Note: the PDK is modified. The flow below ran on ASAP7 with modified .lib files, in which the cells' delays, pin capacitances and power were randomly rescaled. The results are therefore not those of the original ASAP7. The other PDK files (.lef, .gds, wire RC) are unchanged.

$ cat config.mk
export PLATFORM = asap7
export DESIGN_NAME = param_sync_fifo_flat
export DESIGN_NICKNAME = d
export VERILOG_FILES = /design/src/rtl/param_sync_fifo_if.sv /design/src/rtl/param_sync_fifo.sv /design/src/flat_wrapper.sv
export SDC_FILE = /design/constraint.sdc
export NUM_CORES = 1
export LEC_CHECK = 0
export BUFFER_PORTS_ARGS = -buffer_cell BUFx2_ASAP7_75t_R
export CAP_MARGIN = 30
export CORE_UTILIZATION = 35
export CORNER = TC
export DETAILED_ROUTE_END_ITERATION = 8
export GPL_TIMING_DRIVEN = 1
export PLACE_DENSITY = 0.54
export SYNTH_ARGS = -nofsm -noshare
export SYNTH_HDL_FRONTEND = slang
export SYNTH_SLANG_ARGS = --single-unit
export TC_NLDM_LIB_FILES = /design/modified/asap7sc7p5t_AO_RVT_TT_nldm_211120.lib /design/modified/asap7sc7p5t_INVBUF_RVT_TT_nldm_220122.lib /design/modified/asap7sc7p5t_OA_RVT_TT_nldm_211120.lib /design/modified/asap7sc7p5t_SIMPLE_RVT_TT_nldm_211120.lib /design/modified/asap7sc7p5t_SEQ_RVT_TT_nldm_220123.lib
$ cat constraint.sdc
# times in ps, capacitances in fF
create_clock -name clk -period 1070 [get_ports clk]
set_clock_uncertainty 20 [all_clocks]
set_input_delay 321 -clock clk [delete_from_list [all_inputs] [get_ports clk]]
set_output_delay 321 -clock clk [all_outputs]
set_load 10 [all_outputs]
$ cat src/rtl/param_sync_fifo_if.sv
// Handshake/data bundle for param_sync_fifo: the producer/consumer side drives
// the master modport, the FIFO implements the slave modport.
interface param_sync_fifo_if #(
  parameter int DATA_WIDTH = 32,
  parameter int DEPTH      = 16
);
  localparam int CW = $clog2(DEPTH) + 1;

  logic                  clear;
  logic [DATA_WIDTH-1:0] din;
  logic                  shift_in;
  logic                  shift_out;
  logic [DATA_WIDTH-1:0] dout;
  logic                  valid;
  logic                  full;
  logic                  empty;
  logic                  almost_full;
  logic                  almost_empty;
  logic [CW-1:0]         count;
  logic                  overflow;
  logic                  underflow;

  modport master (
    output clear, din, shift_in, shift_out,
    input  dout, valid, full, empty, almost_full, almost_empty, count, overflow, underflow
  );

  modport slave (
    input  clear, din, shift_in, shift_out,
    output dout, valid, full, empty, almost_full, almost_empty, count, overflow, underflow
  );
endinterface

$ cat src/rtl/param_sync_fifo.sv
// Single-clock circular-buffer FIFO with fill count, programmable almost flags,
// synchronous clear and selectable read latency (0 = bypass-capable head, 1 = registered).
module param_sync_fifo #(
  parameter int DATA_WIDTH   = 32,
  parameter int DEPTH        = 16,
  parameter int READ_LATENCY = 1,
  parameter int AF_THRESH    = 14,
  parameter int AE_THRESH    = 2
) (
  input  logic               clk,
  input  logic               rst,
  param_sync_fifo_if.slave   bus
);
  localparam int AW = $clog2(DEPTH);
  localparam int PW = AW + 1;

  if ((DEPTH < 2) || ((DEPTH & (DEPTH - 1)) != 0)) begin : g_bad_depth
    $error("param_sync_fifo: DEPTH must be a power of 2 and >= 2");
  end
  if ((READ_LATENCY != 0) && (READ_LATENCY != 1)) begin : g_bad_lat
    $error("param_sync_fifo: READ_LATENCY must be 0 or 1");
  end
  if ((AF_THRESH < 1) || (AF_THRESH > DEPTH) || (AE_THRESH < 0) || (AE_THRESH > DEPTH - 1))
  begin : g_bad_thresh
    $error("param_sync_fifo: almost-full/almost-empty threshold out of range");
  end

  logic [DATA_WIDTH-1:0] mem [DEPTH];
  logic [PW-1:0]         wr_ptr_q, rd_ptr_q, count_q;
  logic [PW-1:0]         wr_ptr_d, rd_ptr_d, count_d;
  logic                  full_q, empty_q, af_q, ae_q, ovf_q, unf_q;
  logic                  si, so, bypass, rd_acc, wr_acc;

  // clear wins over any request in the same cycle, so it simply masks them.
  assign si     = bus.shift_in  & ~bus.clear;
  assign so     = bus.shift_out & ~bus.clear;
  assign bypass = (READ_LATENCY == 0) && si && so && empty_q;
  assign rd_acc = so && !empty_q;
  assign wr_acc = si && (!full_q || rd_acc) && !bypass;

  assign wr_ptr_d = wr_ptr_q + PW'(wr_acc);
  assign rd_ptr_d = rd_ptr_q + PW'(rd_acc);
  assign count_d  = count_q + PW'(wr_acc) - PW'(rd_acc);

  // NOTE: every register below uses <= so all state updates see the pre-edge values.
  always_ff @(posedge clk or posedge rst) begin
    if (rst) begin
      wr_ptr_q <= '0;
      rd_ptr_q <= '0;
      count_q  <= '0;
      full_q   <= 1'b0;
      empty_q  <= 1'b1;
      af_q     <= 1'b0;
      ae_q     <= 1'b1;
      ovf_q    <= 1'b0;
      unf_q    <= 1'b0;
    end else if (bus.clear) begin
      wr_ptr_q <= '0;
      rd_ptr_q <= '0;
      count_q  <= '0;
      full_q   <= 1'b0;
      empty_q  <= 1'b1;
      af_q     <= 1'b0;
      ae_q     <= 1'b1;
      ovf_q    <= 1'b0;
      unf_q    <= 1'b0;
    end else begin
      wr_ptr_q <= wr_ptr_d;
      rd_ptr_q <= rd_ptr_d;
      count_q  <= count_d;
      full_q   <= (wr_ptr_d[AW-1:0] == rd_ptr_d[AW-1:0]) && (wr_ptr_d[AW] != rd_ptr_d[AW]);
      empty_q  <= (wr_ptr_d == rd_ptr_d);
      af_q     <= (count_d >= PW'(AF_THRESH));
      ae_q     <= (count_d <= PW'(AE_THRESH));
      ovf_q    <= si && !wr_acc && !bypass;
      unf_q    <= so && !rd_acc && !bypass;
    end
  end

  // NOTE: storage has no reset; pointers alone define which entries are meaningful.
  always_ff @(posedge clk) begin
    if (wr_acc) mem[wr_ptr_q[AW-1:0]] <= bus.din;
  end

  if (READ_LATENCY == 0) begin : g_lat0
    assign bus.dout  = bypass ? bus.din : mem[rd_ptr_q[AW-1:0]];
    assign bus.valid = rd_acc || bypass;
  end else begin : g_lat1
    logic [DATA_WIDTH-1:0] dout_q;
    logic                  valid_q;

    always_ff @(posedge clk or posedge rst) begin
      if (rst) begin
        dout_q  <= '0;
        valid_q <= 1'b0;
      end else if (bus.clear) begin
        dout_q  <= '0;
        valid_q <= 1'b0;
      end else begin
        valid_q <= rd_acc;
        if (rd_acc) dout_q <= mem[rd_ptr_q[AW-1:0]];
      end
    end

    assign bus.dout  = dout_q;
    assign bus.valid = valid_q;
  end

  assign bus.count        = count_q;
  assign bus.full         = full_q;
  assign bus.empty        = empty_q;
  assign bus.almost_full  = af_q;
  assign bus.almost_empty = ae_q;
  assign bus.overflow     = ovf_q;
  assign bus.underflow    = unf_q;
endmodule

$ cat src/flat_wrapper.sv
// flat-port wrapper written by rule: the top's interface ports become plain ports
module param_sync_fifo_flat 
#(
  parameter int DATA_WIDTH   = 32,
  parameter int DEPTH        = 16,
  parameter int READ_LATENCY = 1,
  parameter int AF_THRESH    = 14,
  parameter int AE_THRESH    = 2
)
  (clk, rst, bus_clear, bus_din, bus_shift_in, bus_shift_out, bus_dout, bus_valid, bus_full, bus_empty, bus_almost_full, bus_almost_empty, bus_count, bus_overflow, bus_underflow);
  param_sync_fifo_if #(.DATA_WIDTH(DATA_WIDTH), .DEPTH(DEPTH)) bus_i ();
  input  logic clk;
  input  logic rst;
  input wire logic [$bits(bus_i.clear)-1:0] bus_clear;
  input wire logic [$bits(bus_i.din)-1:0] bus_din;
  input wire logic [$bits(bus_i.shift_in)-1:0] bus_shift_in;
  input wire logic [$bits(bus_i.shift_out)-1:0] bus_shift_out;
  output wire logic [$bits(bus_i.dout)-1:0] bus_dout;
  output wire logic [$bits(bus_i.valid)-1:0] bus_valid;
  output wire logic [$bits(bus_i.full)-1:0] bus_full;
  output wire logic [$bits(bus_i.empty)-1:0] bus_empty;
  output wire logic [$bits(bus_i.almost_full)-1:0] bus_almost_full;
  output wire logic [$bits(bus_i.almost_empty)-1:0] bus_almost_empty;
  output wire logic [$bits(bus_i.count)-1:0] bus_count;
  output wire logic [$bits(bus_i.overflow)-1:0] bus_overflow;
  output wire logic [$bits(bus_i.underflow)-1:0] bus_underflow;
  assign bus_i.clear = bus_clear;
  assign bus_i.din = bus_din;
  assign bus_i.shift_in = bus_shift_in;
  assign bus_i.shift_out = bus_shift_out;
  assign bus_dout = bus_i.dout;
  assign bus_valid = bus_i.valid;
  assign bus_full = bus_i.full;
  assign bus_empty = bus_i.empty;
  assign bus_almost_full = bus_i.almost_full;
  assign bus_almost_empty = bus_i.almost_empty;
  assign bus_count = bus_i.count;
  assign bus_overflow = bus_i.overflow;
  assign bus_underflow = bus_i.underflow;
  param_sync_fifo #(.DATA_WIDTH(DATA_WIDTH), .DEPTH(DEPTH), .READ_LATENCY(READ_LATENCY), .AF_THRESH(AF_THRESH), .AE_THRESH(AE_THRESH)) u_core (.clk(clk), .rst(rst), .bus(bus_i));
endmodule
$ cat asap7_excerpts/config.mk
# Excerpt of asap7/config.mk
# The design's config.mk overrides what is set with ?=.
export DONT_USE_CELLS          = *x1p*_ASAP7* *xp*_ASAP7*
export DONT_USE_CELLS          += SDF* ICG*
export IO_PLACER_H             ?= M4
export IO_PLACER_V             ?= M5
export PLACE_DENSITY ?= 0.60
export MIN_ROUTING_LAYER       ?= M2
export MIN_CLK_ROUTING_LAYER   ?= M4
export MAX_ROUTING_LAYER       ?= M7
$ cat asap7_excerpts/tech.lef
# Excerpt of asap7/lef/asap7_tech_1x_201209.lef
LAYER M1
  TYPE ROUTING ;
  DIRECTION VERTICAL ;
  PITCH 0.036 ;
  WIDTH 0.018 ;
END M1
LAYER M2
  TYPE ROUTING ;
  DIRECTION HORIZONTAL ;
  WIDTH 0.018 ;
  PITCH 0.045 0.036 ;
END M2
LAYER M3
  TYPE ROUTING ;
  DIRECTION VERTICAL ;
  PITCH 0.036 ;
  WIDTH 0.018 ;
END M3
LAYER M4
  TYPE ROUTING ;
  DIRECTION HORIZONTAL ;
  PITCH 0.048 ;
  WIDTH 0.024 ;
END M4
LAYER M5
  TYPE ROUTING ;
  DIRECTION VERTICAL ;
  PITCH 0.048 ;
  WIDTH 0.024 ;
END M5
LAYER M6
  TYPE ROUTING ;
  DIRECTION HORIZONTAL ;
  PITCH 0.064 ;
  WIDTH 0.032 ;
END M6
LAYER M7
  TYPE ROUTING ;
  DIRECTION VERTICAL ;
  PITCH 0.064 ;
  WIDTH 0.032 ;
  TYPE ROUTING ;
  DIRECTION VERTICAL ;
END M7
# Excerpt of asap7/lef/asap7sc7p5t_28_R_1x_220121a.lef
SITE asap7sc7p5t
  CLASS CORE ;
  SIZE 0.054 BY 0.270 ;
END asap7sc7p5t
$ cat asap7_excerpts/setRC.tcl
# Excerpt of asap7/setRC.tcl
# kohm/um and fF/um, for estimates until the routed wires are extracted.
set_layer_rc -layer M2 -resistance 4.62311E-02 -capacitance 1.84542E-01
set_layer_rc -layer M3 -resistance 3.63251E-02 -capacitance 1.53955E-01
set_layer_rc -layer M4 -resistance 2.03083E-02 -capacitance 1.89434E-01
set_layer_rc -layer M5 -resistance 1.93005E-02 -capacitance 1.71593E-01
set_layer_rc -layer M6 -resistance 1.18619E-02 -capacitance 1.76146E-01
set_layer_rc -layer M7 -resistance 1.25311E-02 -capacitance 1.47030E-01
set_wire_rc -signal -resistance 3.23151E-02 -capacitance 1.73323E-01
set_wire_rc -clock -resistance 5.13971E-02 -capacitance 1.44549E-01
$ cat asap7_excerpts/modified/cells.lib
/* modified .lib (not the original values) */
/* An excerpt, not the whole library; the values are the modified ones that the flow read. It holds,
   for a selection of cell families, the type with the most total area after synthesis (run 1). Some
   cells of the worst setup path after synthesis (run 1) are included. Some of that path's arcs have
   their delay table, with only the index points near the path's slews and loads. Of an arc's
   conditions, only those that set its delay on the path are kept. Further tables are examples, with
   their first few index points only. Units and nominal conditions, the same in each file, are given
   once. Everything else is left out. */
/* /design/modified/asap7sc7p5t_AO_RVT_TT_nldm_211120.lib (modified) */
library (asap7sc7p5t_AO_RVT_TT_nldm_211120) {
  delay_model : table_lookup;
  capacitive_load_unit (1,ff);
  leakage_power_unit : "1pW";
  time_unit : "1ps";
  voltage_unit : "1V";
  nom_voltage : 0.7;
  lu_table_template (delay_template_7x7_x1) {
    variable_1 : input_net_transition;
    variable_2 : total_output_net_capacitance;
  }
  power_lut_template (power_template_7x7_x1) {
    variable_1 : input_transition_time;
    variable_2 : total_output_net_capacitance;
  }
  cell (AO21x1_ASAP7_75t_R) {
    area : 0.08748;
    leakage_power () {
      value : 48.5332;
    }
    pin (Y) {
      direction : output;
      function : "(A1 * A2) + (B)";
      max_capacitance : 46.08;
      timing () {
        related_pin : "A1";
        timing_sense : positive_unate;
        timing_type : combinational;
        cell_rise (delay_template_7x7_x1) {
          index_1 ("5, 10, 20");
          index_2 ("0.72, 1.44");
          values ( \
            "27.0939, 32.4117", \
            "28.8942, 34.2094", \
            "32.2011, 37.522" \
          );
        }
      }
      internal_power () {
        related_pin : "B";
        when : "(!A1 * !A2)";
        rise_power (power_template_7x7_x1) {
          index_1 ("5, 10");
          index_2 ("0.72, 1.44, 2.88");
          values ( \
            "0.0646861, 0.0672806, 0.0694048", \
            "0.0620237, 0.0644717, 0.0666739" \
          );
        }
      }
    }
    pin (A1) {
      direction : input;
      capacitance : 0.550465;
    }
    pin (A2) {
      direction : input;
      capacitance : 0.56432;
    }
    pin (B) {
      direction : input;
      capacitance : 0.56503;
    }
  }
}
/* /design/modified/asap7sc7p5t_INVBUF_RVT_TT_nldm_220122.lib (modified) */
library (asap7sc7p5t_INVBUF_RVT_TT_nldm_211120) {
  lu_table_template (delay_template_7x7_x1) {
    variable_1 : input_net_transition;
    variable_2 : total_output_net_capacitance;
  }
  cell (BUFx2_ASAP7_75t_R) {
    area : 0.0729;
    leakage_power () {
      value : 100.955;
    }
    pin (Y) {
      direction : output;
      function : "A";
      max_capacitance : 92.16;
    }
    pin (A) {
      direction : input;
      capacitance : 0.470166;
    }
  }
  cell (BUFx6f_ASAP7_75t_R) {
    area : 0.1458;
    pin (Y) {
      direction : output;
      function : "A";
      max_capacitance : 184.32;
      timing () {
        related_pin : "A";
        timing_sense : positive_unate;
        timing_type : combinational;
        cell_rise (delay_template_7x7_x1) {
          index_1 ("5, 10");
          index_2 ("2.88, 5.76, 11.52");
          values ( \
            "13.3669, 15.5705, 19.4402", \
            "14.9421, 17.1411, 21.0164" \
          );
        }
      }
    }
    pin (A) {
      direction : input;
      capacitance : 1.05853;
    }
  }
  cell (INVx1_ASAP7_75t_R) {
    area : 0.04374;
    leakage_power () {
      value : 39.9039;
    }
    pin (Y) {
      direction : output;
      function : "!A";
      max_capacitance : 46.08;
    }
    pin (A) {
      direction : input;
      capacitance : 0.576533;
    }
  }
  cell (INVx2_ASAP7_75t_R) {
    area : 0.05832;
    pin (Y) {
      direction : output;
      function : "!A";
      max_capacitance : 92.16;
      timing () {
        related_pin : "A";
        timing_sense : negative_unate;
        timing_type : combinational;
        cell_rise (delay_template_7x7_x1) {
          index_1 ("10, 20");
          index_2 ("2.88, 5.76, 11.52");
          values ( \
            "17.6761, 26.7665, 44.8274", \
            "23.4143, 32.8332, 50.7384" \
          );
        }
      }
    }
    pin (A) {
      direction : input;
      capacitance : 1.10931;
    }
  }
}
/* /design/modified/asap7sc7p5t_OA_RVT_TT_nldm_211120.lib (modified) */
library (asap7sc7p5t_OA_RVT_TT_nldm_211120) {
  lu_table_template (delay_template_7x7_x1) {
    variable_1 : input_net_transition;
    variable_2 : total_output_net_capacitance;
  }
  cell (OA211x2_ASAP7_75t_R) {
    area : 0.11664;
    leakage_power () {
      value : 95.0676;
    }
    pin (Y) {
      direction : output;
      function : "(A1 * B * C) + (A2 * B * C)";
      max_capacitance : 92.16;
    }
    pin (A1) {
      direction : input;
      capacitance : 0.517378;
    }
    pin (A2) {
      direction : input;
      capacitance : 0.547922;
    }
    pin (B) {
      direction : input;
      capacitance : 0.417441;
    }
    pin (C) {
      direction : input;
      capacitance : 0.428721;
    }
  }
  cell (OAI21x1_ASAP7_75t_R) {
    area : 0.11664;
    pin (Y) {
      direction : output;
      function : "(!A1 * !A2) + (!B)";
      max_capacitance : 46.08;
      timing () {
        related_pin : "B";
        timing_sense : negative_unate;
        timing_type : combinational;
        when : "(!A1 * A2)";
        cell_rise (delay_template_7x7_x1) {
          index_1 ("10, 20, 40");
          index_2 ("0.72, 1.44");
          values ( \
            "7.14638, 8.67185", \
            "9.45678, 11.5399", \
            "12.5797, 15.5475" \
          );
        }
      }
    }
    pin (A1) {
      direction : input;
      capacitance : 1.17914;
    }
    pin (A2) {
      direction : input;
      capacitance : 1.00965;
    }
    pin (B) {
      direction : input;
      capacitance : 1.32573;
    }
  }
}
/* /design/modified/asap7sc7p5t_SIMPLE_RVT_TT_nldm_211120.lib (modified) */
library (asap7sc7p5t_SIMPLE_RVT_TT_nldm_211120) {
  lu_table_template (delay_template_7x7_x1) {
    variable_1 : input_net_transition;
    variable_2 : total_output_net_capacitance;
  }
  power_lut_template (power_template_7x7_x1) {
    variable_1 : input_transition_time;
    variable_2 : total_output_net_capacitance;
  }
  cell (AND2x4_ASAP7_75t_R) {
    area : 0.1458;
    pin (Y) {
      direction : output;
      function : "(A * B)";
      max_capacitance : 184.32;
      timing () {
        related_pin : "B";
        timing_sense : positive_unate;
        timing_type : combinational;
        cell_rise (delay_template_7x7_x1) {
          index_1 ("10, 20, 40");
          index_2 ("5.76, 11.52");
          values ( \
            "24.2343, 30.6413", \
            "27.4872, 33.8932", \
            "32.5718, 39.0805" \
          );
        }
      }
    }
    pin (A) {
      direction : input;
      capacitance : 1.08419;
    }
    pin (B) {
      direction : input;
      capacitance : 1.0456;
    }
  }
  cell (AND3x1_ASAP7_75t_R) {
    area : 0.08748;
    leakage_power () {
      value : 53.4028;
    }
    pin (Y) {
      direction : output;
      function : "(A * B * C)";
      max_capacitance : 46.08;
    }
    pin (A) {
      direction : input;
      capacitance : 0.62514;
    }
    pin (B) {
      direction : input;
      capacitance : 0.586196;
    }
    pin (C) {
      direction : input;
      capacitance : 0.585427;
    }
  }
  cell (FAx1_ASAP7_75t_R) {
    area : 0.20412;
    leakage_power () {
      value : 148.532;
    }
    pin (CON) {
      direction : output;
      function : "(!A * !B) + (!A * !CI) + (!B * !CI)";
      max_capacitance : 46.08;
      timing () {
        related_pin : "B";
        timing_sense : negative_unate;
        timing_type : combinational;
        when : "(A * !CI)";
        cell_fall (delay_template_7x7_x1) {
          index_1 ("20, 40, 80");
          index_2 ("0.72, 1.44, 2.88");
          values ( \
            "21.2907, 25.7678, 34.5255", \
            "27.1884, 32.2939, 41.2176", \
            "35.3913, 42.2443, 53.7689" \
          );
        }
      }
    }
    pin (SN) {
      direction : output;
      function : "(A * B * !CI) + (A * !B * CI) + (!A * B * CI) + (!A * !B * !CI)";
      max_capacitance : 46.08;
    }
    pin (A) {
      direction : input;
      capacitance : 1.93658;
    }
    pin (B) {
      direction : input;
      capacitance : 2.11651;
    }
    pin (CI) {
      direction : input;
      capacitance : 1.58413;
    }
  }
  cell (NAND2x1_ASAP7_75t_R) {
    area : 0.08748;
    leakage_power () {
      value : 67.5143;
    }
    pin (Y) {
      direction : output;
      function : "(!A) + (!B)";
      max_capacitance : 46.08;
      timing () {
        related_pin : "B";
        timing_sense : negative_unate;
        timing_type : combinational;
        cell_rise (delay_template_7x7_x1) {
          index_1 ("10, 20, 40");
          index_2 ("1.44, 2.88");
          values ( \
            "14.0904, 20.3753", \
            "17.9545, 24.2371", \
            "24.0882, 31.9782" \
          );
        }
      }
    }
    pin (A) {
      direction : input;
      capacitance : 0.81195;
    }
    pin (B) {
      direction : input;
      capacitance : 0.812071;
    }
  }
  cell (NOR2x1_ASAP7_75t_R) {
    area : 0.08748;
    leakage_power () {
      value : 59.0852;
    }
    pin (Y) {
      direction : output;
      function : "(!A * !B)";
      max_capacitance : 46.08;
      timing () {
        related_pin : "A";
        timing_sense : negative_unate;
        timing_type : combinational;
        cell_rise (delay_template_7x7_x1) {
          index_1 ("5, 10, 20");
          index_2 ("0.72, 1.44, 2.88");
          values ( \
            "13.2945, 17.3134, 25.2307", \
            "15.4483, 19.4989, 27.4574", \
            "18.8679, 23.3752, 31.3764" \
          );
        }
      }
      internal_power () {
        related_pin : "B";
        rise_power (power_template_7x7_x1) {
          index_1 ("5, 10");
          index_2 ("0.72, 1.44, 2.88");
          values ( \
            "0.223519, 0.2279, 0.231048", \
            "0.216433, 0.223173, 0.225043" \
          );
        }
      }
    }
    pin (A) {
      direction : input;
      capacitance : 1.1015;
    }
    pin (B) {
      direction : input;
      capacitance : 1.1189;
    }
  }
  cell (OR3x1_ASAP7_75t_R) {
    area : 0.08748;
    leakage_power () {
      value : 68.1627;
    }
    pin (Y) {
      direction : output;
      function : "(A) + (B) + (C)";
      max_capacitance : 46.08;
    }
    pin (A) {
      direction : input;
      capacitance : 0.544188;
    }
    pin (B) {
      direction : input;
      capacitance : 0.508817;
    }
    pin (C) {
      direction : input;
      capacitance : 0.50908;
    }
  }
  cell (OR4x1_ASAP7_75t_R) {
    area : 0.10206;
    pin (Y) {
      direction : output;
      function : "(A) + (B) + (C) + (D)";
      max_capacitance : 46.08;
      timing () {
        related_pin : "D";
        timing_sense : positive_unate;
        timing_type : combinational;
        cell_fall (delay_template_7x7_x1) {
          index_1 ("10, 20, 40, 80");
          index_2 ("0.72, 1.44, 2.88");
          values ( \
            "44.4678, 49.2565, 57.042", \
            "46.6678, 51.4812, 59.2659", \
            "50.6942, 55.4935, 63.2388", \
            "56.4727, 61.422, 69.4744" \
          );
        }
      }
    }
    pin (A) {
      direction : input;
      capacitance : 0.548481;
    }
    pin (B) {
      direction : input;
      capacitance : 0.507707;
    }
    pin (C) {
      direction : input;
      capacitance : 0.503955;
    }
    pin (D) {
      direction : input;
      capacitance : 0.521853;
    }
  }
  cell (TIEHIx1_ASAP7_75t_R) {
    area : 0.04374;
    leakage_power () {
      value : 0.350733;
    }
    pin (H) {
      direction : output;
      function : "1";
    }
  }
  cell (XNOR2x2_ASAP7_75t_R) {
    area : 0.16038;
    leakage_power () {
      value : 106.442;
    }
    pin (Y) {
      direction : output;
      function : "(A * B) + (!A * !B)";
      max_capacitance : 92.16;
      timing () {
        related_pin : "B";
        timing_sense : negative_unate;
        timing_type : combinational;
        when : "!A";
        cell_rise (delay_template_7x7_x1) {
          index_1 ("40, 80, 160");
          index_2 ("1.44, 2.88");
          values ( \
            "61.4005, 66.7831", \
            "72.5449, 77.9396", \
            "87.6172, 93.0311" \
          );
        }
      }
    }
    pin (A) {
      direction : input;
      capacitance : 0.758671;
    }
    pin (B) {
      direction : input;
      capacitance : 0.733471;
    }
  }
}
/* /design/modified/asap7sc7p5t_SEQ_RVT_TT_nldm_220123.lib (modified) */
library (asap7sc7p5t_SEQ_RVT_TT_nldm_220123) {
  lu_table_template (delay_template_7x7) {
    variable_1 : input_net_transition;
    variable_2 : total_output_net_capacitance;
  }
  power_lut_template (passive_power_template_7x1) {
    variable_1 : input_transition_time;
  }
  cell (DFFHQNx1_ASAP7_75t_R) {
    area : 0.2916;
    leakage_power () {
      value : 165.411;
    }
    pin (QN) {
      direction : output;
      function : "IQN";
      max_capacitance : 46.08;
      timing () {
        related_pin : "CLK";
        timing_sense : non_unate;
        timing_type : rising_edge;
        cell_rise (delay_template_7x7) {
          index_1 ("5, 10");
          index_2 ("0.72, 1.44");
          values ( \
            "58.1381, 64.1805", \
            "60.278, 66.3272" \
          );
        }
      }
    }
    pin (CLK) {
      direction : input;
      capacitance : 0.498473;
      internal_power () {
        when : "(!D * !QN)";
        fall_power (passive_power_template_7x1) {
          index_1 ("5, 10, 20");
          values ( \
            "0.56236, 0.558997, 0.553216" \
          );
        }
      }
    }
    pin (D) {
      direction : input;
      capacitance : 0.586763;
    }
    ff (IQN,IQNN) {
      clocked_on : "CLK";
      next_state : "!D";
    }
  }
}
Results with the modified .lib:
Use of the excerpt's cells after synthesis (run 1)
instances and area
  library cell                   number  total area (um^2)
  DFFHQNx1                       512     149.299
  AO21x1                         580     50.738
  NOR2x1                         520     45.490
  NAND2x1                        453     39.628
  BUFx2                          186     13.559
  OA211x2                        64      7.465
  INVx1                          152     6.648
  OR3x1                          71      6.211
  BUFx6f                         39      5.686
  XNOR2x2                        13      2.085
  AND3x1                         19      1.662
  OR4x1                          4       0.408
  AND2x4                         2       0.292
  FAx1                           1       0.204
  INVx2                          3       0.175
  OAI21x1                        1       0.117
  TIEHIx1                        1       0.044
  types not in the excerpt (24)  257     46.248
  all cells                      2878    375.960

Slew, load and delay along the worst setup path after synthesis (run 1)
Ideal clock, no wire load.

launch
  kind = input to register
  input arrival = 321.0 ps

arc by arc
  library cell  timing arc  transitions  input transition (ps)  fanout  load (fF)  cell delay (ps)  arrival at the output (ps)
  BUFx6f        A->Y        rise->rise   0.0                    6       5.32       13.7             334.7
  AND2x4        B->Y        rise->rise   11.0                   9       6.18       25.0             359.7
  NAND2x2       B->Y        rise->fall   19.0                   3       2.25       12.6             372.3
  INVx2         A->Y        fall->rise   14.7                   9       4.94       27.0             399.2
  XNOR2x2       B->Y        rise->fall   38.4                   2       1.99       70.5             469.7
  NAND2x1       B->Y        fall->rise   23.3                   1       2.12       22.0             491.8
  FAx1          B->CON      rise->fall   28.9                   3       1.74       30.5             522.3
  XNOR2x2       B->Y        fall->rise   61.0                   1       0.73       64.6             586.9
  XNOR2x2       B->Y        rise->fall   18.5                   3       2.63       66.6             653.5
  OR4x1         D->Y        fall->fall   27.3                   1       1.33       52.2             705.6
  OAI21x1       B->Y        fall->rise   21.8                   1       0.59       9.4              715.0

at the end point
  arrival time = 715.0 ps
  required time = 1017.6 ps
  slack = 302.6 ps

Results with the modified .lib:
==> reports/metrics.cfg, run 1 <==
[outcome]
status = complete, no violations

[yosys]
ys.flop_type = DFFHQNx1
synthesis.area_um2 = 376
ys_seq_area_share_pct = 45.2
synth_cell_types = 41
synth-xor-area-share_pct = 0.783
synth-simple-area-share_pct = 25.9
synthTopCellsByArea = DFFHQNx1, AO21x1, NOR2x1
syn_avg_cell_area_um2 = 0.131
synth_comb_area_leader = simple AND/OR/NAND/NOR gates
ys_ff_latch = 566
synthAdderAreaFrac_pct = 0.0543
async_flop_share_pct = 9.54
synth_top_cell_area_share_pct = 39.7
synth_cells = 2878
synth_area_leader_cell = DFFHQNx1
yosys_warnings = 1
synth_compound_area_share_pct = 20.5

[placement]
numPortBuffers = 80
hpwlAfterDp_mm = 4.77
dp_cells = 3105
post_dp_cell_area_um2 = 376
gp_congestion = 0.536

[sta]
timing.fmax_mhz = 1250
worst_pin_slew_ps = 268
fin_worst_hold_slack_ps = 63.1
rsz0062_at_grt = no
final_max_slew_viol_count = 0
hold_violations = 0
finalSetupViolations = 0
timing.final.crit_share_pct = 74.6
maxSlewHeadroom_pct = 16.2
fin_crit_ps = 798
setup-tns-final_ps = 0

[route]
first_pass_iters = 4
final_antenna_net_count = 0
vias_per_cell = 7.66
drt_iter0_drc = 530
wl_m3_mm = 3.93
routed_wl_mm = 8.45
drc = 0
wl_m4_um = 644
wl_m2_mm = 3.74
wire_per_inst_um = 2.66
vias = 24300

[grt]
use_m2_pct = 20.7
grt_use_m4_pct = 1.57
busiest_layer = M2
gr-total-overflow = 0
grt_pass1_wl_mm = 12.6
grt_pass1_vias = 21900
grt_start_max_net_pins = 100
grt_usage_pct = 8.13
m3_usage_pct = 16.2

[floorplanning]
fp-row-count = 121
initial_core_util_pct = 35.2
dieArea_um2 = 1210
core-area_um2 = 1070
pin_count = 81
fp.dieH_um = 34.8
die_w_um = 34.8

[clock_tree]
ctsHoldBuffers = 0
clk_latency_ps = 84
cts_htree_levels = 2
root_buffer = BUFx8
cts_resized = 0
clk_path_buf_depth = 3
cts_buffers = 37
path_clk_slew_ps = 15
tritoncts = built
postCtsSetupRepairBufs = 0
clock_sinks = 566

[finish]
fin_nets = 2881
final_cells = 3175
stdcell_area_um2 = 392
antenna_cells = 0
fin_util_pct = 36.7
n_fill_cell = 4923
layout-drive-gt1-share_pct = 15.1
mostFrequentLayoutCells = AO21x1, NOR2x1, DFFHQNx1
layout_commonest_cell = AO21x1
area_growth_pct = 4.28

[pwr]
p_per_area_nw_per_um2 = 3330
p_switching_uw = 378
max-vdd-ir-drop_uv = 1580
internal_power_uw = 927
leakagePower_uw = 0.229
p_sw_share_pct = 29.0
seqPwrFrac_pct = 55.4
power_frac_comb_pct = 13.4
pwr-share-clk_pct = 31.3

[min_path]
hold_class = reg2reg
hp-start = u_core.mem[1][3]

[job]
cap_violations = 0

[critical_path]
cp_max_fo = 36
worstSetupStartpoint = bus_shift_out
crit_type = in2reg
timing.rr.start = u_core.bus.empty
cp.required_ps = 1101
worstPathArrival_ps = 829
endpoint_kind = flop
worstSetupStartpointType = primary input

==> critical path, cell delays in order <==
cell and delay (ps):
BUFx2 22, AND2x4 52, NAND2x2 22, INVx2 16, BUFx3 52, XNOR2x2 85, NAND2x1 23, FAx1 32
XNOR2x2 61, XNOR2x2 68, OR4x1 54, OAI21x1 10
==> cell families after synthesis <==
group	Yosys count
buf+inv	407
flops	566
fa+ha+maj	1
compound gates	783
simple gates	1102
xor+xnor	18
other cells	1
==> cells in the mapped netlist (2+ instances only) <==
cell type      n
AND2x2        18
AND2x4         2
AND3x1        19
AND4x1         5
AO21x1       580
AO31x2         2
AO33x2        95
BUFx2        186
BUFx3         16
BUFx4f        11
BUFx6f        39
DFFASRHQNx1   54
DFFHQNx1     512
INVx1        152
INVx2          3
NAND2x1      453
NAND2x2        2
NOR2x1       520
OA211x2       64
OA21x2        35
OA33x2         2
OR3x1         71
OR4x1          4
OR5x1          2
XNOR2x1        3
XNOR2x2       13
==> final timing paths <==
| kind | end | slack [ps] | cells after the start |
|---|---|---|---|
| max in group asynchronous | u_core.bus.empty | 668 | 3 |
| min in group asynchronous | u_core.bus.dout[13] | 259 | 3 |
| min reg2reg | u_core.mem[1][3] | 63 | 2 |
| max | u_core.bus.almost_full | 272 | 12 |
| min | u_core.mem[1][3] | 63 | 2 |
| max reg2reg | u_core.bus.almost_full | 428 | 11 |
==> power by group through the flow <==
stage / Combinational (µW) / Clock, µW / Sequential (µW)
final: 174 / 409 / 723
after global routing: 185 / 433 / 725
after CTS: 175 / 415 / 724
after detailed placement: 174 / 0 / 740
after global placement: 173 / 0 / 740
after floorplan: 153 / 0 / 735
==> cell type report <==
| class | instances | area (µm²) | area share, % |
|---|---|---|---|
| multi-input combinational | 1904 | 177 | 45.2 |
| sequential | 566 | 170 | 43.3 |
| clock buffer | 54 | 13.9 | 3.53 |
| timing repair buffer | 125 | 10.9 | 2.77 |
| tap | 303 | 8.84 | 2.25 |
| inverter | 155 | 6.97 | 1.78 |
| tie | 54 | 2.36 | 0.602 |
| clock inverter | 14 | 2.00 | 0.509 |
==> through the flow <==
step | worst slack [ps] | total power [µW]
2_1_floorplan | 303 | 888
3_3_place_gp | 195 | 912
3_5_place_dp | 191 | 914
4_1_cts | 281 | 1310
5_1_grt | 263 | 1340
6_report | 272 | 1310
==> state kept, by name, indices dropped and copies added (netlist names) <==
signal / cells
u_core.bus.almost_empty: 1
u_core.bus.almost_full: 1
u_core.bus.count: 5
u_core.bus.dout: 32
u_core.bus.empty: 1
u_core.bus.full: 1
u_core.bus.overflow: 1
u_core.bus.underflow: 1
u_core.bus.valid: 1
u_core.mem: 512
u_core.rd_ptr_q: 5
u_core.wr_ptr_q: 5
==> layer usage <==
metal	vias up	share of wire, %
M5	0	1.6
M4	108	7.6
M2	13700	44
M1	9388	-
M6	0	0
M7	-	0
M3	1171	46
(Power assumes the default switching activity.)
==> run 2, diff against run 1 <==
--- a/config.mk
+++ b/config.mk
@@ -11,7 +11,7 @@
 export CORNER = TC
 export DETAILED_ROUTE_END_ITERATION = 8
 export GPL_TIMING_DRIVEN = 1
-export PLACE_DENSITY = 0.54
+export PLACE_DENSITY = 0.56
 export SYNTH_ARGS = -nofsm -noshare
 export SYNTH_HDL_FRONTEND = slang
 export SYNTH_SLANG_ARGS = --single-unit
==> constraint.sdc (replaced) <==
# times in ps, capacitances in fF
create_clock -name clk -period 640 [get_ports clk]
set_clock_uncertainty 20 [all_clocks]
set_input_delay 192 -clock clk [delete_from_list [all_inputs] [get_ports clk]]
set_output_delay 192 -clock clk [all_outputs]
set_load 10 [all_outputs]
Results with the modified .lib:
==> reports/metrics.cfg, run 2 (synthesis results as in run 1) <==
[outcome]
status = complete, no violations  ; unchanged

[placement]
hpwlAfterDp_mm = 5.18  ; was 4.77 mm
numPortBuffers = 80  ; unchanged
gp_congestion = 0.542  ; was 0.536

[floorplanning]
fp-row-count = 121  ; unchanged
die_w_um = 34.8  ; unchanged
dieArea_um2 = 1210  ; unchanged
fp.dieH_um = 34.8  ; unchanged
core-area_um2 = 1070  ; unchanged
initial_core_util_pct = 35.2  ; unchanged
pin_count = 81  ; unchanged

[clock_tree]
cts_buffers = 37  ; unchanged
clock_sinks = 566  ; unchanged
path_clk_slew_ps = 13  ; was 15 ps
cts_htree_levels = 2  ; unchanged
clk_latency_ps = 83  ; was 84 ps
postCtsSetupRepairBufs = 0  ; unchanged
tritoncts = built  ; unchanged
ctsHoldBuffers = 0  ; unchanged
clk_path_buf_depth = 3  ; unchanged
root_buffer = BUFx8  ; unchanged
cts_resized = 0  ; unchanged

[route]
vias = 24700  ; was 24300
final_antenna_net_count = 0  ; unchanged
wl_m4_um = 663  ; was 644 µm
vias_per_cell = 7.66  ; about the same
wl_m3_mm = 3.92  ; was 3.93 mm
wire_per_inst_um = 2.64  ; was 2.66 µm
first_pass_iters = 4  ; unchanged
drt_iter0_drc = 631  ; was 530
wl_m2_mm = 3.76  ; was 3.74 mm
drc = 0  ; unchanged
routed_wl_mm = 8.48  ; was 8.45 mm

[finish]
n_fill_cell = 4896  ; was 4923
mostFrequentLayoutCells = AO21x1, NOR2x1, DFFHQNx1  ; unchanged
area_growth_pct = 5.22  ; was 4.28%
layout-drive-gt1-share_pct = 16.4  ; was 15.1%
largest_reg_flops = 512  ; unchanged
fin_util_pct = 37.0  ; was 36.7%
layout_commonest_cell = AO21x1  ; unchanged
fin_nets = 2922  ; was 2881
antenna_cells = 0  ; unchanged

[critical_path]
crit_type = in2reg  ; unchanged
endpoint_kind = flop  ; unchanged
crit_family = simple AND/OR/NAND/NOR gates  ; was XOR/XNOR gates
worst_path_max_delay_cell = XNOR2x2  ; unchanged
cp_max_fo = 3  ; was 36
worstSetupStartpointType = primary input  ; unchanged
worstSetupStartpoint = bus_clear  ; was bus_shift_out
worstPathArrival_ps = 569  ; was 829 ps
cp.required_ps = 667  ; was 1101 ps
worst-path-buf-inv = 4  ; was 3
slowest_delay_ps = 54  ; was 85 ps
crit_chain = BUFx2 > INVx1 > NAND2x2 > INVx2 > XNOR2x2 > NAND2x1 > FAx1 > INVx1 > OR4x1 > AND2x2 > XNOR2x2 > NAND3x1 > AOI22x1  ; was BUFx2 > AND2x4 > NAND2x2 > INVx2 > BUFx3 > XNOR2x2 > NAND2x1 > FAx1 > XNOR2x2 > XNOR2x2 > OR4x1 > OAI21x1
timing.rr.start = u_core.bus.empty  ; unchanged

[grt]
use_m2_pct = 20.8  ; was 20.7%
grt_pass1_vias = 22000  ; was 21900
grt_use_m4_pct = 1.63  ; was 1.57%
busiest_layer = M2  ; unchanged
grt_start_max_net_pins = 80  ; was 100
gr-total-overflow = 0  ; unchanged
grt_usage_pct = 8.13  ; about the same
grt_pass1_wl_mm = 12.6  ; about the same
m3_usage_pct = 16.0  ; was 16.2%

[job]
cap_violations = 0  ; unchanged

[sta]
timing.final.crit_share_pct = 84.6
fin_worst_hold_slack_ps = 65.6  ; was 63.1 ps
fin_crit_ps = 542
setup-tns-final_ps = 0  ; unchanged
rsz0062_at_grt = no  ; unchanged
timing.fmax_mhz = 1850
finalSetupViolations = 0  ; unchanged
worst_pin_slew_ps = 189  ; was 268 ps
hold_violations = 0  ; unchanged
final_max_slew_viol_count = 0  ; unchanged
maxSlewHeadroom_pct = 40.8  ; was 16.2%

[min_path]
hp-start = u_core.mem[1][3]  ; unchanged
hold_class = reg2reg  ; unchanged

[pwr]
p_per_area_nw_per_um2 = 5490  ; was 3330 nW/µm²
leakagePower_uw = 0.236  ; was 0.229 µW
max-vdd-ir-drop_uv = 2620  ; was 1580 µV

## run 2: cell types whose count changed in the layout (fill, tap and decap cells not counted), sizes merged
cell | before | now
CKINVDC | 4 | 1
BUF | 179 | 228
INV | 165 | 160
## run 2: per-stage QoR
step | std cells | total power, µW | area, µm² | worst slack (ps)
after global placement | 3148 | 1530 | 381 | 15.0
after detailed placement | 3148 | 1530 | 381 | 22.1
final | 3216 | 2170 | 396 | 98.4
after global routing | 3216 | 2230 | 396 | 90.7
after CTS | 3216 | 2190 | 396 | 102
after floorplan | 2931 | 1480 | 378 | 1.62
## run 2: cell type report
type / instances / area [µm²] / share of cell area (%)
Tap cell: 303 / 8.84 / 2.23
Timing Repair Buffer: 166 / 15.4 / 3.89
Tie cell: 54 / 2.36 / 0.597
Sequential cell: 566 / 170 / 42.9
Clock buffer: 62 / 14.1 / 3.57
Clock inverter: 6 / 0.714 / 0.181
Multi-Input combinational cell: 1904 / 177 / 44.8
Inverter: 155 / 6.97 / 1.76
## run 2: report_power, final
part	leakage (µW)	internal [µW]	switching, µW
registers	0.0855	1140	72.0
logic	0.134	125	171
clock network	0.0162	288	379
## run 2: worst paths after layout
check,slack [ps],cells past startpoint,to
max reg2reg,111,12,u_core.bus.almost_empty
min,66,2,u_core.mem[1][3]
min in group asynchronous,117,2,u_core.bus.underflow
min reg2reg,66,2,u_core.mem[1][3]
max,98,13,u_core.bus.almost_empty
max in group asynchronous,355,3,u_core.bus.dout[27]
## run 2: worst reg2reg max path, delay by kind of cell (launching register included)
| family | cells | stage delay [ps] |
|---|---|---|
| simple gates | 6 | 161 |
| fa+ha+maj | 1 | 39 |
| xor+xnor | 2 | 109 |
| compound gates | 1 | 26 |
| buf+inv | 2 | 41 |
| flops | 1 | 104 |
## run 2: routing by layer
| metal | part of all wire (%) | vias to the layer above |
|---|---|---|
| M7 | 0 | - |
| M6 | 0 | 0 |
| M5 | 1.7 | 0 |
| M4 | 7.8 | 112 |
| M3 | 46 | 1208 |
| M2 | 44 | 13900 |
| M1 | - | 9470 |
==> run 3, diff against run 2 <==
--- a/config.mk
+++ b/config.mk
@@ -5,13 +5,14 @@
 export SDC_FILE = /design/constraint.sdc
 export NUM_CORES = 1
 export LEC_CHECK = 0
+export ABC_AREA = 1
 export BUFFER_PORTS_ARGS = -buffer_cell BUFx2_ASAP7_75t_R
 export CAP_MARGIN = 30
 export CORE_UTILIZATION = 35
 export CORNER = TC
 export DETAILED_ROUTE_END_ITERATION = 8
 export GPL_TIMING_DRIVEN = 1
-export PLACE_DENSITY = 0.56
+export PLACE_DENSITY = 0.54
 export SYNTH_ARGS = -nofsm -noshare
 export SYNTH_HDL_FRONTEND = slang
 export SYNTH_SLANG_ARGS = --single-unit
==> constraint.sdc (replaced) <==
# times in ps, capacitances in fF
create_clock -name clk -period 520 [get_ports clk]
set_clock_uncertainty 20 [all_clocks]
set_input_delay 156 -clock clk [delete_from_list [all_inputs] [get_ports clk]]
set_output_delay 156 -clock clk [all_outputs]
set_load 10 [all_outputs]
Results with the modified .lib:
==> reports/metrics.cfg, run 3 <==
[floorplanning]
initial_core_util_pct = 35.2  ; about the same
fp-row-count = 122  ; was 121
pin_count = 81  ; unchanged
die_w_um = 35.1  ; was 34.8 µm
core-area_um2 = 1090  ; was 1070 µm²
fp.dieH_um = 35.1  ; was 34.8 µm
dieArea_um2 = 1230  ; was 1210 µm²

[placement]
numPortBuffers = 80  ; unchanged
post_dp_cell_area_um2 = 402  ; was 381 µm²
gp_congestion = 0.551  ; was 0.542
dp_cells = 3332  ; was 3148
hpwlAfterDp_mm = 5.53  ; was 5.18 mm

[outcome]
status = complete, no violations  ; unchanged

[clock_tree]
cts_resized = 0  ; unchanged
cts_htree_levels = 2  ; unchanged
clk_latency_ps = 88  ; was 83 ps
ctsHoldBuffers = 0  ; unchanged
root_buffer = BUFx8  ; unchanged
tritoncts = built  ; unchanged
clk_path_buf_depth = 3  ; unchanged
postCtsSetupRepairBufs = 0  ; unchanged
path_clk_slew_ps = 14  ; was 13 ps
clock_sinks = 566  ; unchanged
cts_buffers = 38  ; was 37

[grt]
grt_start_max_net_pins = 73  ; was 80
grt_usage_pct = 8.49  ; was 8.13%
grt_pass1_vias = 23500  ; was 22000
grt_pass1_wl_mm = 13.4  ; was 12.6 mm
gr-total-overflow = 0  ; unchanged

[yosys]
ys_top_cells_by_count = AO21x1, DFFHQNx1, NAND2x1  ; was AO21x1, NOR2x1, DFFHQNx1
synthTopCellsByArea = DFFHQNx1, AO21x1, NAND2x1  ; was DFFHQNx1, AO21x1, NOR2x1
yosysMostFrequentCell = AO21x1  ; unchanged
synth_cells = 2968  ; was 2878
synth-simple-area-share_pct = 21.7  ; was 25.9%
ys_ff_latch = 566  ; unchanged
ys_seq_area_share_pct = 44.2  ; was 45.2%
synth-xor-area-share_pct = 0.209  ; was 0.783%
synth_cell_types = 31  ; was 41
synth_compound_area_share_pct = 26.7  ; was 20.5%
synthAdderAreaFrac_pct = 0.0531  ; was 0.0543%
synthesis.area_um2 = 384  ; was 376 µm²
synth_area_leader_cell = DFFHQNx1  ; unchanged
syn_avg_cell_area_um2 = 0.129  ; was 0.131 µm²
synth_top_cell_area_share_pct = 38.9  ; was 39.7%
async_flop_share_pct = 9.54  ; unchanged
yosys_warnings = 1  ; unchanged
synth_comb_area_leader = compound AO/OA/AOI/OAI gates  ; was simple AND/OR/NAND/NOR gates
ys.flop_type = DFFHQNx1  ; unchanged

[critical_path]
timing.rr.start = u_core.bus.empty  ; unchanged
worstSetupStartpoint = bus_clear  ; unchanged
cp.required_ps = 559  ; was 667 ps
crit_type = in2reg  ; unchanged
crit_chain = BUFx2 > INVx11 > NAND3x2 > INVx4 > NAND2x2 > INVx2 > FAx1 > INVx1 > OR3x1 > NAND2x1 > XOR2x2 > NOR2x1 > INVx1 > OAI21x1  ; was BUFx2 > INVx1 > NAND2x2 > INVx2 > XNOR2x2 > NAND2x1 > FAx1 > INVx1 > OR4x1 > AND2x2 > XNOR2x2 > NAND3x1 > AOI22x1
crit_path_frequent_cell = INVx1
cp_max_fo = 6  ; was 3
slowest_delay_ps = 49  ; was 54 ps
worst-path-buf-inv = 6  ; was 4
endpoint_kind = flop  ; unchanged
worstPathArrival_ps = 514  ; was 569 ps
worst_path_max_delay_cell = XOR2x2  ; was XNOR2x2
crit_family = buffers and inverters  ; was simple AND/OR/NAND/NOR gates
worstSetupStartpointType = primary input  ; unchanged

[route]
routed_wl_mm = 8.86  ; was 8.48 mm
final_antenna_net_count = 0  ; unchanged
wl_m3_mm = 4.20  ; was 3.92 mm
drc = 0  ; unchanged
wl_m4_um = 554  ; was 663 µm
drt_iter0_drc = 505  ; was 631
vias = 25600  ; was 24700
wl_m2_mm = 3.95  ; was 3.76 mm
vias_per_cell = 7.54  ; was 7.66
wire_per_inst_um = 2.60  ; was 2.64 µm
first_pass_iters = 4  ; unchanged

[finish]
multi_input_area_um2 = 187  ; was 177 µm²
mostFrequentLayoutCells = AO21x1, DFFHQNx1, NAND2x1  ; was AO21x1, NOR2x1, DFFHQNx1
antenna_cells = 0  ; unchanged
layout_commonest_cell = AO21x1  ; unchanged
register_area_um2 = 170  ; unchanged
layout-drive-gt1-share_pct = 24.3  ; was 16.4%
largest_reg_flops = 512  ; unchanged
area_growth_pct = 8.74  ; was 5.22%
final_cells = 3401  ; was 3216
stdcell_area_um2 = 418  ; was 396 µm²
fin_util_pct = 38.3  ; was 37.0%
fin_nets = 3104  ; was 2922
n_fill_cell = 5077  ; was 4896

[sta]
timing.fmax_mhz = 2100
rsz0062_at_grt = no  ; unchanged
timing.final.crit_share_pct = 91.4
finalSetupViolations = 0  ; unchanged
hold_violations = 0  ; unchanged
worst_pin_slew_ps = 158  ; was 189 ps
final_max_slew_viol_count = 0  ; unchanged
fin_crit_ps = 475
maxSlewHeadroom_pct = 50.6  ; was 40.8%

[min_path]
hp-start = u_core.mem[6][12]  ; was u_core.mem[1][3]
hold_class = reg2reg  ; unchanged

[pwr]
max-vdd-ir-drop_uv = 2300  ; was 2620 µV
p_sw_share_pct = 29.7  ; was 28.7%
power_frac_comb_pct = 14.4  ; was 13.6%
p_switching_uw = 800  ; was 623 µW
internal_power_uw = 1890  ; was 1550 µW
seqPwrFrac_pct = 54.0  ; was 55.7%
power_uw = 2690  ; was 2170 µW
pwr-share-clk_pct = 31.5  ; was 30.7%
p_per_area_nw_per_um2 = 6440  ; was 5490 nW/µm²
leakagePower_uw = 0.267  ; was 0.236 µW

[job]
cap_violations = 0  ; unchanged

==> run 3: tightest hold or removal path, cell delays in order (launching register included) <==
cell      delay (ps)
DFFHQNx1          63
NAND2x1           12
OA21x2            15
==> run 3: per-stage QoR <==
stage	TNS, ps	setup WS, ps	hold slack (ps)
after floorplan	-86.7	-47.7	52.1
after global placement	-98.6	-47.9	52.9
after detailed placement	-86.0	-41.4	52.8
after CTS	0	54.3	52.9
after global routing	0	41.2	54.6
final	0	44.7	52.9
==> run 3: worst paths after layout <==
path                                           to  slack (ps)  cells past startpoint
max                        u_core.bus.almost_full          45                     14
min                             u_core.mem[6][12]          53                      2
min in group asynchronous     u_core.bus.overflow          67                      3
max in group asynchronous        u_core.bus.empty         345                      3
max reg2reg                u_core.bus.almost_full          62                     12
min reg2reg                     u_core.mem[6][12]          53                      2
==> run 3: area by class of cell <==
class | instances | area share [%]
multi-input cells | 2010 | 44.7
flip-flops and latches | 566 | 40.6
repair buffers | 265 | 6.65
clock buffers | 53 | 3.15
well taps | 306 | 2.14
inverters | 131 | 1.48
clock inverters | 16 | 0.660
tie cells | 54 | 0.565
==> run 3: power groups by stage <==
stage	registers (µW)	logic [µW]	clock network, µW
after detailed placement	1490	389	0
final	1450	389	849
after global placement	1490	385	0
after global routing	1460	413	902
after CTS	1460	391	863
after floorplan	1480	334	0
==> run 3: logic make-up (layout without fill, tap and decap cells) <==
group / Yosys count / after routing
XOR/XNOR: 5 / 5
adder cells (fa/ha/maj): 1 / 1
AO/OA/AOI/OAI: 1070 / 1070
flip-flops: 566 / 566
other: 1 / 54
buffers and inverters: 391 / 465
AND/OR/NAND/NOR: 934 / 934
==> run 3: metal layers <==
layer / global-route usage, % / share of wire [%]
M2: 21.8 / 45
M3: 17.0 / 47
M4: 1.23 / 6.3
M5: 1.24 / 1.7
M6: 0 / 0
M7: 0 / 0
